This design was run with a modified .lib file in place of the original IHP SG13G2 PDK's. Gate delays, capacitances and power were changed (see the excerpt below), so these are not the results of the original IHP SG13G2. The PDK's .lef, .gds and wire RC files are unchanged.

[src/rtl/ctrl_pkg.sv]
// ctrl_pkg: shared state encoding, RV32 opcode constants and ALU operation codes
// for the ctrl_seq_v2 control sequencer.
package ctrl_pkg;
    typedef enum logic [3:0] {
        S_FETCH, S_FWAIT, S_EXEC, S_MEM_REQ, S_MEM_WAIT, S_WB, S_IRQ_ENTRY, S_IRQ_ACK, S_TRAP
    } state_e;
    localparam logic [6:0] OP_LUI    = 7'b0110111;
    localparam logic [6:0] OP_AUIPC  = 7'b0010111;
    localparam logic [6:0] OP_OPIMM  = 7'b0010011;
    localparam logic [6:0] OP_OP     = 7'b0110011;
    localparam logic [6:0] OP_JAL    = 7'b1101111;
    localparam logic [6:0] OP_JALR   = 7'b1100111;
    localparam logic [6:0] OP_BRANCH = 7'b1100011;
    localparam logic [6:0] OP_LOAD   = 7'b0000011;
    localparam logic [6:0] OP_STORE  = 7'b0100011;
    localparam logic [6:0] OP_SYSTEM = 7'b1110011;
    localparam logic [1:0] ALU_ADD  = 2'b00;
    localparam logic [1:0] ALU_R    = 2'b01;
    localparam logic [1:0] ALU_PASS = 2'b10;
    localparam logic [1:0] ALU_CMP  = 2'b11;
    // Opcodes that write rd straight from the ALU and then retire through WB.
    function automatic logic writes_rd(input logic [6:0] op);
        return op inside {OP_LUI, OP_AUIPC, OP_OPIMM, OP_OP, OP_JAL, OP_JALR};
    endfunction
endpackage

[src/rtl/irq_prio_enc.sv]
// irq_prio_enc: reports whether any request is set and the index of the lowest one.
module irq_prio_enc #(
    parameter int N = 4,
    parameter int W = 2
) (
    input  logic [N-1:0] req_i,
    output logic         valid_o,
    output logic [W-1:0] id_o
);
    always_comb begin
        valid_o = |req_i;
        id_o = '0;
        for (int i = N - 1; i >= 0; i--) if (req_i[i]) id_o = W'(i);
    end
endmodule

[src/rtl/ctrl_seq_v2.sv]
// ctrl_seq_v2: multi-cycle RV32 control sequencer with prioritised interrupts,
// byte/half/word strobes, misalign trap and bus timeout.
module ctrl_seq_v2 import ctrl_pkg::*; #(
    parameter int                 NUM_IRQ  = 4,
    parameter logic [NUM_IRQ-1:0] IRQ_MASK = {NUM_IRQ{1'b1}},
    parameter int                 TIMEOUT  = 16,
    parameter int                 IRQ_ID_W = (NUM_IRQ > 1) ? $clog2(NUM_IRQ) : 1
) (
    input  logic                CLK,
    input  logic                RES,
    input  logic [6:0]          opcode,
    input  logic [2:0]          funct3,
    input  logic [1:0]          addr_lo,
    output logic                instr_req,
    input  logic                instr_gnt,
    input  logic                instr_r_valid,
    output logic                data_req,
    output logic                data_write_enable,
    output logic [3:0]          data_be,
    input  logic                data_gnt,
    input  logic                data_r_valid,
    output logic                pc_enable,
    output logic                MODE,
    output logic                reg_pc_select,
    output logic                write_enable,
    output logic                ALUSrcMux1,
    output logic                ALUSrcMux2,
    output logic                ALUSrcMux1_S,
    output logic                ALUSrcMux2_S,
    output logic [1:0]          ALUOp,
    output logic                alu_dm_select,
    output logic                instr_reg_mux,
    input  logic [NUM_IRQ-1:0]  irq,
    input  logic                irq_status,
    output logic [NUM_IRQ-1:0]  irq_ack,
    output logic [IRQ_ID_W-1:0] irq_id,
    output logic                irq_status_update,
    output logic                irq_context,
    output logic                irq_addr_sel,
    output logic                bckup_reg,
    output logic                mret_sel,
    output logic                illegal_instr,
    output logic                bus_err,
    output logic                misalign
);
    localparam logic [15:0] TLAST = 16'(TIMEOUT - 1);
    state_e state_q, state_d;
    logic [6:0] op_q, op_d;
    logic [2:0] f3_q, f3_d;
    logic [IRQ_ID_W-1:0] id_q, id_d, pend_id;
    logic [15:0] timer_q;
    logic pend_any, pend, count, expired, mis, is_load, f3_unused;
    logic [3:0] be;
    irq_prio_enc #(.N(NUM_IRQ), .W(IRQ_ID_W)) u_enc (
        .req_i(irq & IRQ_MASK), .valid_o(pend_any), .id_o(pend_id)
    );
    assign pend = pend_any && !irq_status;
    assign expired = (TIMEOUT != 0) && (timer_q == TLAST);
    assign is_load = op_q == OP_LOAD;
    assign f3_unused = f3_q[2];
    assign be = (f3_q[1:0] == 2'b00) ? 4'b0001 << addr_lo :
                (f3_q[1:0] == 2'b01) ? 4'b0011 << {addr_lo[1], 1'b0} :
                (f3_q[1:0] == 2'b10) ? 4'b1111 : 4'b0000;
    assign mis = (f3_q[1:0] == 2'b01 && addr_lo[0]) || (f3_q[1:0] == 2'b10 && addr_lo != 2'b00) ||
                 f3_q[1:0] == 2'b11;
    always_comb begin
        state_d = state_q; op_d = op_q; f3_d = f3_q; id_d = id_q; count = 1'b0;
        instr_req = 1'b0; data_req = 1'b0; data_write_enable = 1'b0; data_be = 4'b0000;
        pc_enable = 1'b0; MODE = 1'b0; reg_pc_select = 1'b0; write_enable = 1'b0;
        ALUSrcMux1 = 1'b0; ALUSrcMux2 = 1'b0; ALUSrcMux1_S = 1'b0; ALUSrcMux2_S = 1'b0;
        ALUOp = ALU_ADD; alu_dm_select = 1'b0; instr_reg_mux = 1'b0;
        irq_ack = '0; irq_id = '0; irq_status_update = 1'b0; irq_context = 1'b0;
        irq_addr_sel = 1'b0; bckup_reg = 1'b0; mret_sel = 1'b0;
        illegal_instr = 1'b0; bus_err = 1'b0; misalign = 1'b0;
        if (!RES) begin
            // Datapath steering is a pure function of the opcode while it is in flight.
            if (state_q inside {S_EXEC, S_MEM_REQ, S_WB}) begin
                case (op_q)
                    OP_LUI:    begin ALUOp = ALU_PASS; ALUSrcMux2 = 1'b1; ALUSrcMux1_S = 1'b1; end
                    OP_AUIPC:  begin ALUOp = ALU_PASS; ALUSrcMux1 = 1'b1; ALUSrcMux2 = 1'b1; end
                    OP_OPIMM:  begin ALUOp = ALU_ADD; ALUSrcMux2 = 1'b1; end
                    OP_OP:     ALUOp = ALU_R;
                    OP_JAL:    begin ALUOp = ALU_CMP; ALUSrcMux1 = 1'b1; ALUSrcMux2_S = 1'b1; MODE = 1'b1; end
                    OP_JALR:   begin
                        ALUOp = ALU_PASS; ALUSrcMux1 = 1'b1; ALUSrcMux2_S = 1'b1; MODE = 1'b1; reg_pc_select = 1'b1;
                    end
                    OP_BRANCH: begin ALUOp = ALU_CMP; MODE = 1'b1; end
                    OP_LOAD:   begin ALUOp = ALU_ADD; ALUSrcMux2 = 1'b1; end
                    OP_STORE:  begin ALUOp = ALU_R; ALUSrcMux2 = 1'b1; end
                    default:   ;
                endcase
            end
            case (state_q)
                S_FETCH: begin
                    if (pend) begin
                        state_d = S_IRQ_ENTRY; id_d = pend_id;
                    end else begin
                        instr_req = 1'b1; count = 1'b1;
                        if (instr_gnt) state_d = S_FWAIT;
                        else if (expired) begin bus_err = 1'b1; state_d = S_TRAP; end
                    end
                end
                S_FWAIT: begin
                    count = 1'b1;
                    if (instr_r_valid) begin state_d = S_EXEC; op_d = opcode; f3_d = funct3; end
                    else if (expired) begin bus_err = 1'b1; state_d = S_TRAP; end
                end
                S_EXEC: begin
                    if (writes_rd(op_q)) begin
                        write_enable = 1'b1; state_d = S_WB;
                    end else if (op_q == OP_LOAD || op_q == OP_STORE) begin
                        state_d = S_MEM_REQ;
                    end else begin
                        pc_enable = 1'b1; state_d = S_FETCH;
                        MODE = MODE || op_q == OP_SYSTEM;
                        mret_sel = op_q == OP_SYSTEM;
                        irq_status_update = op_q == OP_SYSTEM;
                        illegal_instr = !(op_q inside {OP_BRANCH, OP_SYSTEM});
                    end
                end
                S_MEM_REQ: begin
                    data_write_enable = op_q == OP_STORE;
                    if (mis) begin
                        misalign = 1'b1; state_d = S_TRAP;
                    end else begin
                        data_req = 1'b1; data_be = be; count = 1'b1;
                        if (data_gnt) state_d = S_MEM_WAIT;
                        else if (expired) begin bus_err = 1'b1; state_d = S_TRAP; end
                    end
                end
                S_MEM_WAIT: begin
                    count = 1'b1; instr_reg_mux = is_load;
                    if (data_r_valid) begin
                        write_enable = is_load; alu_dm_select = is_load; state_d = S_WB;
                    end else if (expired) begin
                        bus_err = 1'b1; state_d = S_TRAP;
                    end
                end
                S_WB: begin pc_enable = 1'b1; state_d = S_FETCH; end
                S_IRQ_ENTRY: begin
                    pc_enable = 1'b1; MODE = 1'b1; bckup_reg = 1'b1; irq_addr_sel = 1'b1;
                    irq_status_update = 1'b1; irq_context = 1'b1; irq_id = id_q; state_d = S_IRQ_ACK;
                end
                S_IRQ_ACK: begin irq_ack = NUM_IRQ'(1) << id_q; irq_id = id_q; state_d = S_FETCH; end
                S_TRAP: begin pc_enable = 1'b1; state_d = S_FETCH; end
                default: state_d = S_FETCH;
            endcase
        end
    end
    always_ff @(posedge CLK) begin
        if (RES) begin
            state_q <= S_FETCH; op_q <= '0; f3_q <= '0; id_q <= '0; timer_q <= '0;
        end else begin
            state_q <= state_d; op_q <= op_d; f3_q <= f3_d; id_q <= id_d;
            timer_q <= (state_d != state_q) ? 16'd0 : timer_q + 16'(count);
        end
    end
endmodule
[config.mk]
export PLATFORM = ihp-sg13g2
export DESIGN_NAME = ctrl_seq_v2
export DESIGN_NICKNAME = d
export VERILOG_FILES = /design/src/rtl/ctrl_pkg.sv /design/src/rtl/irq_prio_enc.sv /design/src/rtl/ctrl_seq_v2.sv
export SDC_FILE = /design/constraint.sdc
export NUM_CORES = 1
export LEC_CHECK = 0
export BUFFER_PORTS_ARGS = -buffer_cell sg13g2_buf_2
export CORE_ASPECT_RATIO = 0.8
export CORE_MARGIN = 35
export CORE_UTILIZATION = 35
export DETAILED_ROUTE_END_ITERATION = 10
export GPL_TIMING_DRIVEN = 0
export LIB_FILES = /design/modified/sg13g2_stdcell_typ_1p20V_25C.lib
export PLACE_DENSITY_LB_ADDON = 0.08
export SETUP_SLACK_MARGIN = 0.3
export SLEW_MARGIN = 10
export SYNTH_ARGS = -nofsm -noshare
export SYNTH_HDL_FRONTEND = slang
export SYNTH_SLANG_ARGS = --single-unit
[constraint.sdc]
create_clock -name CLK -period 2.5 [get_ports CLK]
set_input_delay 0.5 -clock CLK [delete_from_list [all_inputs] [get_ports CLK]]
set_output_delay 0.5 -clock CLK [all_outputs]
set_load 0.01 [all_outputs]
[ihp-sg13g2_excerpts/config.mk]
# From ihp-sg13g2/config.mk (excerpt)
# A value set with ?= is a default, which the design's own settings replace.
export DONT_USE_CELLS += \
sg13g2_lgcp_1 \
sg13g2_sighold \
sg13g2_slgcp_1 \
sg13g2_dfrbp_2
export IO_PLACER_V ?= Metal2
export IO_PLACER_H ?= Metal3
export MIN_ROUTING_LAYER    ?= Metal2
export MAX_ROUTING_LAYER    ?= Metal5
[ihp-sg13g2_excerpts/tech.lef]
# From ihp-sg13g2/lef/sg13g2_tech.lef (excerpt)
LAYER Metal1
  TYPE ROUTING ;
  DIRECTION HORIZONTAL ;
  PITCH 0.42 ;
  WIDTH 0.16 ;
END Metal1
LAYER Metal2
  TYPE ROUTING ;
  DIRECTION VERTICAL ;
  PITCH 0.48 ;
  WIDTH 0.20 ;
END Metal2
LAYER Metal3
  TYPE ROUTING ;
  DIRECTION HORIZONTAL ;
  PITCH 0.42 ;
  WIDTH 0.20 ;
END Metal3
LAYER Metal4
  TYPE ROUTING ;
  DIRECTION VERTICAL ;
  PITCH 0.48 ;
  WIDTH 0.20 ;
END Metal4
LAYER Metal5
  TYPE ROUTING ;
  DIRECTION HORIZONTAL ;
  PITCH 0.42 ;
  WIDTH 0.20 ;
END Metal5
# From ihp-sg13g2/lef/sg13g2_stdcell.lef (excerpt)
SITE CoreSite
  CLASS CORE ;
  SIZE 0.48 BY 3.78 ;
END CoreSite
[ihp-sg13g2_excerpts/setRC.tcl]
# From ihp-sg13g2/setRC.tcl (excerpt)
# Resistance in kohm and capacitance in pF, per um of wire. Final timing uses extracted values instead.
set_layer_rc -layer Metal2 -resistance 2.53519E-03 -capacitance 1.69121E-04
set_layer_rc -layer Metal3 -resistance 1.54329E-03 -capacitance 1.82832E-04
set_layer_rc -layer Metal4 -resistance 6.31424E-04 -capacitance 1.66454E-04
set_layer_rc -layer Metal5 -resistance 6.84051E-04 -capacitance 8.57431E-05
set_wire_rc -signal -resistance 2.07259E-03 -capacitance 1.73072E-04
set_wire_rc -clock -resistance 2.48603E-03 -capacitance 1.44812E-04
[ihp-sg13g2_excerpts/modified/cells.lib]
/* modified .lib (not the original values) */
/* Excerpt of the modified library that the flow read. Cells: for some kinds of gate, the type with
   the most instances after synthesis. It also covers part of the worst setup path after synthesis.
   Delay tables are given for some arcs of that path, cut to the rows and columns near its slews and
   loads. Further tables are examples, with their first few index points only. Everything else is
   left out. */
/* /design/modified/sg13g2_stdcell_typ_1p20V_25C.lib (modified) */
library (sg13g2_stdcell_typ_1p20V_25C) {
  delay_model : table_lookup;
  capacitive_load_unit (1,pf);
  leakage_power_unit : "1pW";
  time_unit : "1ns";
  voltage_unit : "1V";
  nom_voltage : 1.2;
  power_lut_template (POWER_7x7ds1) {
    variable_1 : input_transition_time;
    variable_2 : total_output_net_capacitance;
  }
  lu_table_template (TIMING_DELAY_7x7ds1) {
    variable_1 : input_net_transition;
    variable_2 : total_output_net_capacitance;
  }
  power_lut_template (passive_POWER_7x1ds1) {
    variable_1 : input_transition_time;
  }
  cell (sg13g2_a21oi_1) {
    area : 9.072;
    cell_leakage_power : 145.386;
    pin (Y) {
      direction : "output";
      function : "!((A1*A2)+B1)";
      timing () {
        related_pin : "A1";
        timing_sense : negative_unate;
        timing_type : combinational;
        cell_rise (TIMING_DELAY_7x7ds1) {
          index_1 ("0.0186, 0.0966");
          index_2 ("0.001, 0.0234, 0.039");
          values ( \
            "0.055354, 0.21087, 0.317108", \
            "0.0857244, 0.249171, 0.35591" \
          );
        }
      }
    }
    pin (A1) {
      direction : "input";
      capacitance : 0.00304406;
    }
    pin (A2) {
      direction : "input";
      capacitance : 0.00307998;
    }
    pin (B1) {
      direction : "input";
      capacitance : 0.00290707;
    }
  }
  cell (sg13g2_and2_1) {
    area : 9.072;
    pin (X) {
      direction : "output";
      function : "(A*B)";
      timing () {
        related_pin : "A";
        timing_sense : positive_unate;
        timing_type : combinational;
        cell_rise (TIMING_DELAY_7x7ds1) {
          index_1 ("0.174, 0.3294, 0.6408");
          index_2 ("0.001, 0.0234");
          values ( \
            "0.168652, 0.268175", \
            "0.210747, 0.314383", \
            "0.266878, 0.380754" \
          );
        }
      }
    }
    pin (A) {
      direction : "input";
      capacitance : 0.00381384;
    }
    pin (B) {
      direction : "input";
      capacitance : 0.00380418;
    }
  }
  cell (sg13g2_and3_1) {
    area : 12.7008;
    cell_leakage_power : 199.46;
    pin (X) {
      direction : "output";
      function : "(A*B*C)";
      internal_power () {
        related_pin : "C";
        rise_power (POWER_7x7ds1) {
          index_1 ("0.0186, 0.0966, 0.174");
          index_2 ("0.001, 0.0234");
          values ( \
            "0.00757598, 0.00784695", \
            "0.00741205, 0.0076845", \
            "0.00738326, 0.00758303" \
          );
        }
      }
    }
    pin (A) {
      direction : "input";
      capacitance : 0.00380358;
    }
    pin (B) {
      direction : "input";
      capacitance : 0.00377161;
    }
    pin (C) {
      direction : "input";
      capacitance : 0.00378372;
    }
  }
  cell (sg13g2_buf_1) {
    area : 7.2576;
    cell_leakage_power : 136.793;
    pin (X) {
      direction : "output";
      function : "A";
      timing () {
        related_pin : "A";
        timing_sense : positive_unate;
        timing_type : combinational;
        cell_rise (TIMING_DELAY_7x7ds1) {
          index_1 ("0.0186, 0.0966, 0.174");
          index_2 ("0.0234, 0.039");
          values ( \
            "0.14645, 0.201792", \
            "0.18952, 0.244951", \
            "0.216889, 0.272216" \
          );
        }
      }
    }
    pin (A) {
      direction : "input";
      capacitance : 0.00235393;
    }
  }
  cell (sg13g2_dfrbpq_1) {
    area : 48.9888;
    cell_leakage_power : 673.881;
    pin (Q) {
      direction : "output";
      function : "IQ";
      timing () {
        related_pin : "CLK";
        timing_sense : non_unate;
        timing_type : rising_edge;
        cell_rise (TIMING_DELAY_7x7ds1) {
          index_1 ("0.0186, 0.0966");
          index_2 ("0.001, 0.0234");
          values ( \
            "0.189138, 0.268083", \
            "0.234598, 0.314239" \
          );
        }
      }
    }
    pin (CLK) {
      direction : "input";
      capacitance : 0.0034621;
      internal_power () {
        rise_power (passive_POWER_7x1ds1) {
          index_1 ("0.0186, 0.0966");
          values ( \
            "0.00784323, 0.00756895" \
          );
        }
      }
    }
    pin (D) {
      direction : "input";
      capacitance : 0.00177452;
    }
    pin (RESET_B) {
      direction : "input";
      capacitance : 0.00635832;
    }
    ff (IQ,IQN) {
      clear : "RESET_B'";
      clocked_on : "CLK";
      next_state : "D";
    }
  }
  cell (sg13g2_inv_1) {
    area : 5.4432;
    cell_leakage_power : 107.105;
    pin (Y) {
      direction : "output";
      function : "!(A)";
      timing () {
        related_pin : "A";
        timing_sense : negative_unate;
        timing_type : combinational;
        cell_rise (TIMING_DELAY_7x7ds1) {
          index_1 ("0.0186, 0.0966");
          index_2 ("0.001, 0.0234, 0.039");
          values ( \
            "0.0285849, 0.118007, 0.17811", \
            "0.0553684, 0.177057, 0.239555" \
          );
        }
      }
    }
    pin (A) {
      direction : "input";
      capacitance : 0.0029248;
    }
  }
  cell (sg13g2_mux2_1) {
    area : 18.144;
    cell_leakage_power : 352.265;
    pin (X) {
      direction : "output";
      function : "(!S*A0)+(S*A1)";
      timing () {
        related_pin : "A0";
        timing_sense : positive_unate;
        timing_type : combinational;
        cell_rise (TIMING_DELAY_7x7ds1) {
          index_1 ("0.0186, 0.0966, 0.174");
          index_2 ("0.001, 0.0234, 0.039");
          values ( \
            "0.0738744, 0.139909, 0.181417", \
            "0.107082, 0.173428, 0.215026", \
            "0.12968, 0.196861, 0.238592" \
          );
        }
      }
    }
    pin (A0) {
      direction : "input";
      capacitance : 0.00383716;
    }
    pin (A1) {
      direction : "input";
      capacitance : 0.00398076;
    }
    pin (S) {
      direction : "input";
      capacitance : 0.00696943;
    }
  }
  cell (sg13g2_nand2_1) {
    area : 7.2576;
    cell_leakage_power : 112.931;
    pin (Y) {
      direction : "output";
      function : "!(A*B)";
      internal_power () {
        related_pin : "B";
        rise_power (POWER_7x7ds1) {
          index_1 ("0.0186, 0.0966, 0.174");
          index_2 ("0.001, 0.0234, 0.039");
          values ( \
            "0.00113171, 0.00121731, 0.00120299", \
            "0.0010432, 0.00113833, 0.00114134", \
            "0.0011107, 0.00110255, 0.00112408" \
          );
        }
      }
    }
    pin (A) {
      direction : "input";
      capacitance : 0.00323224;
    }
    pin (B) {
      direction : "input";
      capacitance : 0.00333549;
    }
  }
  cell (sg13g2_nand3_1) {
    area : 9.072;
    pin (Y) {
      direction : "output";
      function : "!(A*B*C)";
      timing () {
        related_pin : "B";
        timing_sense : negative_unate;
        timing_type : combinational;
        cell_fall (TIMING_DELAY_7x7ds1) {
          index_1 ("0.0186, 0.0966");
          index_2 ("0.001, 0.0234, 0.039");
          values ( \
            "0.0671766, 0.23769, 0.354871", \
            "0.0999191, 0.281062, 0.398834" \
          );
        }
      }
    }
    pin (A) {
      direction : "input";
      capacitance : 0.00322534;
    }
    pin (B) {
      direction : "input";
      capacitance : 0.00337063;
    }
    pin (C) {
      direction : "input";
      capacitance : 0.00333667;
    }
  }
  cell (sg13g2_nor2_1) {
    area : 7.2576;
    cell_leakage_power : 169.164;
    pin (Y) {
      direction : "output";
      function : "!(A+B)";
      timing () {
        related_pin : "B";
        timing_sense : negative_unate;
        timing_type : combinational;
        cell_rise (TIMING_DELAY_7x7ds1) {
          index_1 ("0.0186, 0.0966");
          index_2 ("0.001, 0.0234, 0.039");
          values ( \
            "0.0333171, 0.157811, 0.242498", \
            "0.0548192, 0.190997, 0.275778" \
          );
        }
      }
    }
    pin (A) {
      direction : "input";
      capacitance : 0.00377044;
    }
    pin (B) {
      direction : "input";
      capacitance : 0.00361963;
    }
  }
  cell (sg13g2_o21ai_1) {
    area : 9.072;
    cell_leakage_power : 195.026;
    pin (Y) {
      direction : "output";
      function : "!((A1+A2)*B1)";
      timing () {
        related_pin : "A2";
        timing_sense : negative_unate;
        timing_type : combinational;
        cell_rise (TIMING_DELAY_7x7ds1) {
          index_1 ("0.0186, 0.0966, 0.174");
          index_2 ("0.001, 0.0234, 0.039");
          values ( \
            "0.0777835, 0.287764, 0.430569", \
            "0.116904, 0.335149, 0.478422", \
            "0.144361, 0.381437, 0.525293" \
          );
        }
      }
    }
    pin (A1) {
      direction : "input";
      capacitance : 0.00525962;
    }
    pin (A2) {
      direction : "input";
      capacitance : 0.00521134;
    }
    pin (B1) {
      direction : "input";
      capacitance : 0.00500702;
    }
  }
  cell (sg13g2_or4_1) {
    area : 14.5152;
    cell_leakage_power : 249.459;
    pin (X) {
      direction : "output";
      function : "(A+B+C+D)";
      timing () {
        related_pin : "A";
        timing_sense : positive_unate;
        timing_type : combinational;
        cell_rise (TIMING_DELAY_7x7ds1) {
          index_1 ("0.0186, 0.0966, 0.174");
          index_2 ("0.001, 0.0234");
          values ( \
            "0.077007, 0.156398", \
            "0.126118, 0.205335", \
            "0.160055, 0.240679" \
          );
        }
      }
    }
    pin (A) {
      direction : "input";
      capacitance : 0.00315718;
    }
    pin (B) {
      direction : "input";
      capacitance : 0.00304652;
    }
    pin (C) {
      direction : "input";
      capacitance : 0.00300656;
    }
    pin (D) {
      direction : "input";
      capacitance : 0.00290639;
    }
  }
  cell (sg13g2_tiehi) {
    area : 7.2576;
    cell_leakage_power : 110.906;
    pin (L_HI) {
      direction : "output";
      function : "1";
    }
  }
  cell (sg13g2_xor2_1) {
    area : 14.5152;
    cell_leakage_power : 188.513;
    pin (X) {
      direction : "output";
      function : "(A^B)";
      timing () {
        related_pin : "A";
        timing_sense : non_unate;
        timing_type : combinational;
        cell_rise (TIMING_DELAY_7x7ds1) {
          index_1 ("0.0186, 0.0966, 0.174");
          index_2 ("0.001, 0.0234");
          values ( \
            "0.0833912, 0.270747", \
            "0.124022, 0.317749", \
            "0.148887, 0.357315" \
          );
        }
      }
    }
    pin (A) {
      direction : "input";
      capacitance : 0.00775611;
    }
    pin (B) {
      direction : "input";
      capacitance : 0.00693307;
    }
  }
}
# results with the modified .lib
== Yosys cells after proc, flatten, opt, wreduce, memory -nomap -nowiden ==
Index checks and enable logic that the tools add are counted.

* Output and inout port bits: 33
* Flip-flop bits (word level): 31

* Multiplexer cells: 96
* Add/sub/neg operators: 1
* Shift-type cells: 3
* Reductions and logical operators: 29
* Eq/ne operators: 23

{| class="wikitable"
|+ Operator list
! cell !! number
|-
| $mux W4 || 16
|-
| $mux W1 || 62
|-
| $eq A7 B7 Y1 const B || 4
|-
| $pmux W4 S6 || 1
|-
| $eq A7 B6 Y1 const B || 3
|-
| $mux W2 || 9
|-
| $add A16 B1 Y16 || 1
|-
| $eq A16 B4 Y1 const B || 1
|-
| $eq A4 B3 Y1 const B || 4
|-
| $eq A7 B5 Y1 const B || 2
|-
| $reduce_or A2 Y1 || 6
|-
| $reduce_or A3 Y1 || 4
|-
| $eq A4 B2 Y1 const B || 2
|-
| $pmux W1 S2 || 4
|-
| $shl A1 B2 Y4 const A || 2
|-
| $eq A7 B2 Y1 const B || 1
|-
| $pmux W2 S3 || 1
|-
| $reduce_bool A6 Y1 || 1
|-
| $reduce_or A5 Y1 || 1
|-
| $eq A2 B2 Y1 const B || 2
|-
| $eq A4 B1 Y1 const B || 1
|-
| $eq A4 B4 Y1 const B || 1
|-
| $logic_not A4 Y1 || 1
|-
| $logic_or A1 B1 Y1 || 4
|-
| other kinds (13) || 18
|}

== Logic depth before layout (Yosys ltp) ==
* Depth in word-level cells: 10
* Gate-level depth with buffers: 10
* Gate-level depth less buffers: 6

== Cells and area by module ==
From an unflattened synthesis, not the netlist that was laid out.

* Cell total of the unflattened synthesis: 321
* Area, all modules: 4236.5 µm²

{| class="wikitable"
|+ By module, submodules not included
! module !! seq. area each (µm²) !! area an instance (µm²) !! cells each !! instances
|-
| ctrl_seq_v2 || 1518.7 || 4180.3 || 315 || 1
|-
| irq_prio_enc || 0.0 || 56.2 || 6 || 1
|}

== Worst setup path before layout ==
OpenSTA, ideal clock, no wires.

* Kind: in2out
* Start: in RES
* End: out ALUSrcMux1
* Required time: 2.000 ns
* Buffers on the path: 1
* Setup slack: 0.602 ns
* Data arrival time: 1.398 ns
* Stages on the path: 5
* Cells stage by stage: nor2_1 buf_1 and2_1 nand3_1 o21ai_1

* Longest elaborated chain between the ends: 1

{| class="wikitable"
|+ RTL lines
! element !! RTL line !! source
|-
| from (decl) || ctrl_seq_v2.sv:10 || <nowiki>input logic RES,</nowiki>
|-
| $mux W1 || ctrl_seq_v2.sv:75 || <nowiki>if (!RES) begin</nowiki>
|-
| to (decl) || ctrl_seq_v2.sv:26 || <nowiki>output logic ALUSrcMux1,</nowiki>
|}

Every way passes these cells.

== Final worst setup path ==
* Start: reg state_q[3]
* End: out MODE

* Longest elaborated chain between the ends: 9

{| class="wikitable"
|+ RTL lines
! element !! RTL line !! source
|-
| from (decl) || ctrl_seq_v2.sv:47 || <nowiki>state_e state_q, state_d;</nowiki>
|-
| from (signal assigned) || ctrl_seq_v2.sv:152 || <nowiki>state_q <= S_FETCH; op_q <= '0; f3_q <= '0; id_q <= '0; timer_q <= '0;</nowiki>
|-
| from (signal assigned) || ctrl_seq_v2.sv:154 || <nowiki>state_q <= state_d; op_q <= op_d; f3_q <= f3_d; id_q <= id_d;</nowiki>
|-
| $eq A4 B2 Y1 (tied with other cells) || ctrl_seq_v2.sv:77, ctrl_seq_v2.sv:93 ||
|-
| $reduce_bool A3 Y1 || ctrl_seq_v2.sv:77 || <nowiki>if (state_q inside {S_EXEC, S_MEM_REQ, S_WB}) begin</nowiki>
|-
| $mux W1 || ctrl_seq_v2.sv:77 ||
|-
| $mux W1 || ctrl_seq_v2.sv:75 ||
|-
| $logic_or A1 B1 Y1 || ctrl_seq_v2.sv:115 || <nowiki>MODE = MODE || op_q == OP_SYSTEM;</nowiki>
|-
| $mux W1 || ctrl_seq_v2.sv:111 || <nowiki>end else if (op_q == OP_LOAD || op_q == OP_STORE) begin</nowiki>
|-
| $mux W1 || ctrl_seq_v2.sv:109 || <nowiki>if (writes_rd(op_q)) begin</nowiki>
|-
| $pmux W1 S2 (*) || ctrl_seq_v2.sv:93 || <nowiki>case (state_q)</nowiki>
|-
| $mux W1 (*) || ctrl_seq_v2.sv:75 ||
|-
| to (decl) || ctrl_seq_v2.sv:23 || <nowiki>output logic MODE,</nowiki>
|}

Mark *: on every way between the ends. The rest lies on a longest branch, timed or not. The select of a mux whose other input is x is not followed.

== Cells and area after synthesis, for the excerpt's cell types ==
{| class="wikitable"
|+ Cells by type
! library cell !! number !! area of all instances (µm²)
|-
| nand2_1 || 36 || 261.3
|-
| dfrbpq_1 || 31 || 1518.7
|-
| nor2_1 || 27 || 196.0
|-
| a21oi_1 || 24 || 217.7
|-
| and3_1 || 19 || 241.3
|-
| inv_1 || 16 || 87.1
|-
| xor2_1 || 15 || 217.7
|-
| nand3_1 || 13 || 117.9
|-
| o21ai_1 || 11 || 99.8
|-
| buf_1 || 8 || 58.1
|-
| and2_1 || 7 || 63.5
|-
| or4_1 || 3 || 43.5
|-
| mux2_1 || 2 || 36.3
|-
| tiehi || 1 || 7.3
|-
| types not in the excerpt (20) || 97 || 1179.2
|-
| total || 310 || 4345.3
|}

== Worst setup path after synthesis, arc by arc ==
OpenSTA, ideal clock, no wires.

* Kind: in2out
* Arrival at the input port: 0.5000 ns

{| class="wikitable"
|+ Arcs
! library cell !! pins !! edge in and out !! input transition (ns) !! fanout !! output load (pF) !! cell delay (ns) !! arrival at the output (ns)
|-
| nor2_1 || B -> Y || fall -> rise || 0.0000 || 3 || 0.0095 || 0.0744 || 0.5744
|-
| buf_1 || A -> X || rise -> rise || 0.0908 || 10 || 0.0355 || 0.2294 || 0.8038
|-
| and2_1 || A -> X || rise -> rise || 0.1940 || 3 || 0.0100 || 0.2144 || 1.0182
|-
| nand3_1 || B -> Y || rise -> fall || 0.0823 || 2 || 0.0084 || 0.1535 || 1.1717
|-
| o21ai_1 || A2 -> Y || fall -> rise || 0.1453 || 1 || 0.0100 || 0.2266 || 1.3983
|}

* Data arrival time: 1.3983 ns
* Required time: 2.0000 ns
* Setup slack: 0.6017 ns

# results with the modified .lib
==> reports/results.tsv <==
metric	value	unit
result_of_the_run	complete, no violations	
netlist_instances	310	
placed_area	5170	um^2
crit_type	reg -> out	
final_cell_mix	sg13g2_buf_2 (69), sg13g2_buf_1 (59), sg13g2_nand2_1 (32), sg13g2_tiehi (31), sg13g2_nor2_1 (25)	
place_inst	410	
fraction_of_power_spent_switching_nets	0.320	
finished_layout_cells	478	
n_antenna_cell	0	
cp_slowest_stage_delay	0.25	ns
clkSinkCount	31	
cts_hold_buf	0	
final_common_cell	sg13g2_buf_2	
die_area	33000	um^2
antenna_found_initial	0	
critPathRequiredTime	2.00	ns
fanout_violations	0	
finalWorstPathRequiredPeriod	2.22	ns
area_growth_syn_to_layout	42.9	%
critical_path_arrival	1.72	ns
clock-skew-final	0.00999	ns
insertion_delay	0.31	ns
worstPathMaxFanout	5	
detail_route.vias_per_cell	5.73	
layout.nets	502	
first_global_vias	2664	
clock_power_share	0.236	
timing_worst_slew_pin_value	0.410	ns
power.sequential.fraction	0.423	
drcViolationCount	0	
hold_path.class	in -> reg	
post_route_cells_drive_above_1_share	0.303	
grt_util_all_layers	0.0486	
clock_tree.root_cell	sg13g2_buf_4	
max_slew_margin	0.836	
grt_first_pass_wirelength	18200	um
ys.warnings.count	1	
critical_path.endpoint_type	output pin	
synth_flop_cell	sg13g2_dfrbpq_1	
power.density	194	nW/um^2
cts.path.max_buffers	2	
synth_area_per_cell	14.0	um^2
final_setup_violation_count	0	
die-width	195	um
worstHoldStart	opcode[1]	
timing.fmax	0.450	GHz
antenna_violating_nets_post_route	0	
whs	0.403	ns
synth_seq_cells	31	
timing.final.hold_violations	0	
worstSetupStartpointType	register	
htree_levels	3	
cts_tree	built	
synthesis.area	4350	um^2
tns	0	ns
crit_share_post_route	0.889	
cp-startpoint	state_q[3]$_SDFF_PP0_	
cell_internal_pwr	0.819	mW
report.final.slew_viol_count	0	
rsz0062_at_grt	yes	
layout.cell_area.non_filler	6210	um^2
wire_per_inst	26.4	um
static-leakage-power	677	nW
dp_hpwl	9280	um
dr.first_iter.drc_count	138	
critical_path_cell_by_cell	buf_16 -> buf_16 -> nor2_2 -> buf_8 -> buf_8 -> and2_2 -> buf_1 -> nand3_1 -> nand2b_1 -> buf_2	
via_count	2739	
pin_count_of_the_biggest_net_entering_global_routing	9	
p_switching	0.385	mW
final_core_utilization	0.529	
synth.yosys.seq_area_share	0.349	
routabilityCongestion	0.521	
detail_route.first_pass.iterations	4	
tap_cell_instance_count	0	
core_footprint	11700	um^2
r2r_start	state_q[3]$_SDFF_PP0_	
num_rows	25	
ir_worst_vdd	2.09	mV
chipHeight	170	um
route.final.wire_length	12600	um
synthDistinctLibCells	34	
cts.reportedPaths.clkPinSlew	0.06	ns
tritoncts.num_buffers	9	
logic_gate_share_of_total_power	0.341	
timing.critical_path.slowest_stage_cell	sg13g2_dfrbpq_2	
maxCapViolations	0	
portBuffers	54	
ios	56	
congestion_overflow_gr	0	
floorplan.initialDensity	0.370	
[cell families after synthesis]
| family | synth area share |
|---|---|
| AOI/OAI and AO/OA | 0.0985 |
| DFF | 0.349 |
| buffers and inverters | 0.0881 |
| muxes | 0.00835 |
| and+or+nand+nor | 0.397 |
| other | 0.00167 |
| xor gates and xnor gates | 0.0568 |
[power groups by stage]
stage	Combinational (mW)	Clock [mW]	Sequential, mW
floorplan	0.201	0	0.511
global placement	0.272	0	0.516
detailed placement	0.286	0	0.516
CTS	0.334	0.294	0.508
global route	0.440	0.311	0.511
finish	0.411	0.285	0.510
[state kept, by name, summed over array words and instances (netlist names)]
signal,flops
f3_q,2
id_q,2
op_q,7
state_q,4
timer_q,16
[area by class of cell]
type	count	area [um^2]
Tie cell	31	225
Multi-Input combinational cell	241	2600
Clock buffer	10	145
Sequential cell	31	1530
Timing Repair Buffer	128	1270
Inverter	16	102
Buffer	21	337
Fill cell	709	5540
[worst max-delay path, delay by kind of cell, from the launching register on]
family | cells | cell delay, ns
flip-flops | 1 | 0.25
AND/OR/NAND/NOR | 4 | 0.51
buffers and inverters | 6 | 0.65
[final timing paths]
| path | endpoint | slack [ns] | cells past startpoint |
|---|---|---|---|
| hold / removal | op_q[1]$_SDFFE_PP0P_ | 0.40 | 3 |
| setup / recovery | MODE | 0.28 | 10 |
| setup reg to reg | timer_q[12]$_SDFF_PP0_ | 0.33 | 12 |
| hold reg to reg | op_q[0]$_SDFFE_PP0P_ | 0.42 | 2 |
[per-stage QoR]
stage          setup slack (ns)  power (mW)
3_5_place_dp           -0.00997       0.802
6_report                  0.277        1.21
5_1_grt                   0.138        1.26
2_1_floorplan             0.602       0.712
4_1_cts                   0.252        1.14
3_3_place_gp             0.0789       0.788
[metal layers]
metal	GRT usage	vias to the layer above	wire (um)	share of wire
Metal1	-	1415	-	-
Metal3	0.0872	87	5990	0.47
Metal2	0.109	1237	6250	0.50
Metal4	0	0	374	0.030
Metal5	0	-	0	0
[cells in the mapped netlist, types with 9 or more instances]
cell | number | area share
sg13g2_nor2b_1 | 9 | 0.019
sg13g2_xor2_1 | 15 | 0.050
sg13g2_and3_1 | 19 | 0.056
sg13g2_nand3_1 | 13 | 0.027
sg13g2_dfrbpq_1 | 31 | 0.35
sg13g2_nor2_1 | 27 | 0.045
sg13g2_nand2_1 | 36 | 0.060
sg13g2_nor3_1 | 15 | 0.031
sg13g2_inv_1 | 16 | 0.020
sg13g2_a21oi_1 | 24 | 0.050
sg13g2_nor4_1 | 22 | 0.055
sg13g2_o21ai_1 | 11 | 0.023
[timing repair]
item | 4_1_cts | 5_1_grt
resized for setup | 45 | 33
pin swaps | 12 | 21
setup buffers | 33 | 25
cloned | 0 | 0
endpoints found under the setup margin | 45 | 32
Note: power is estimated with default switching activity, not from simulation.
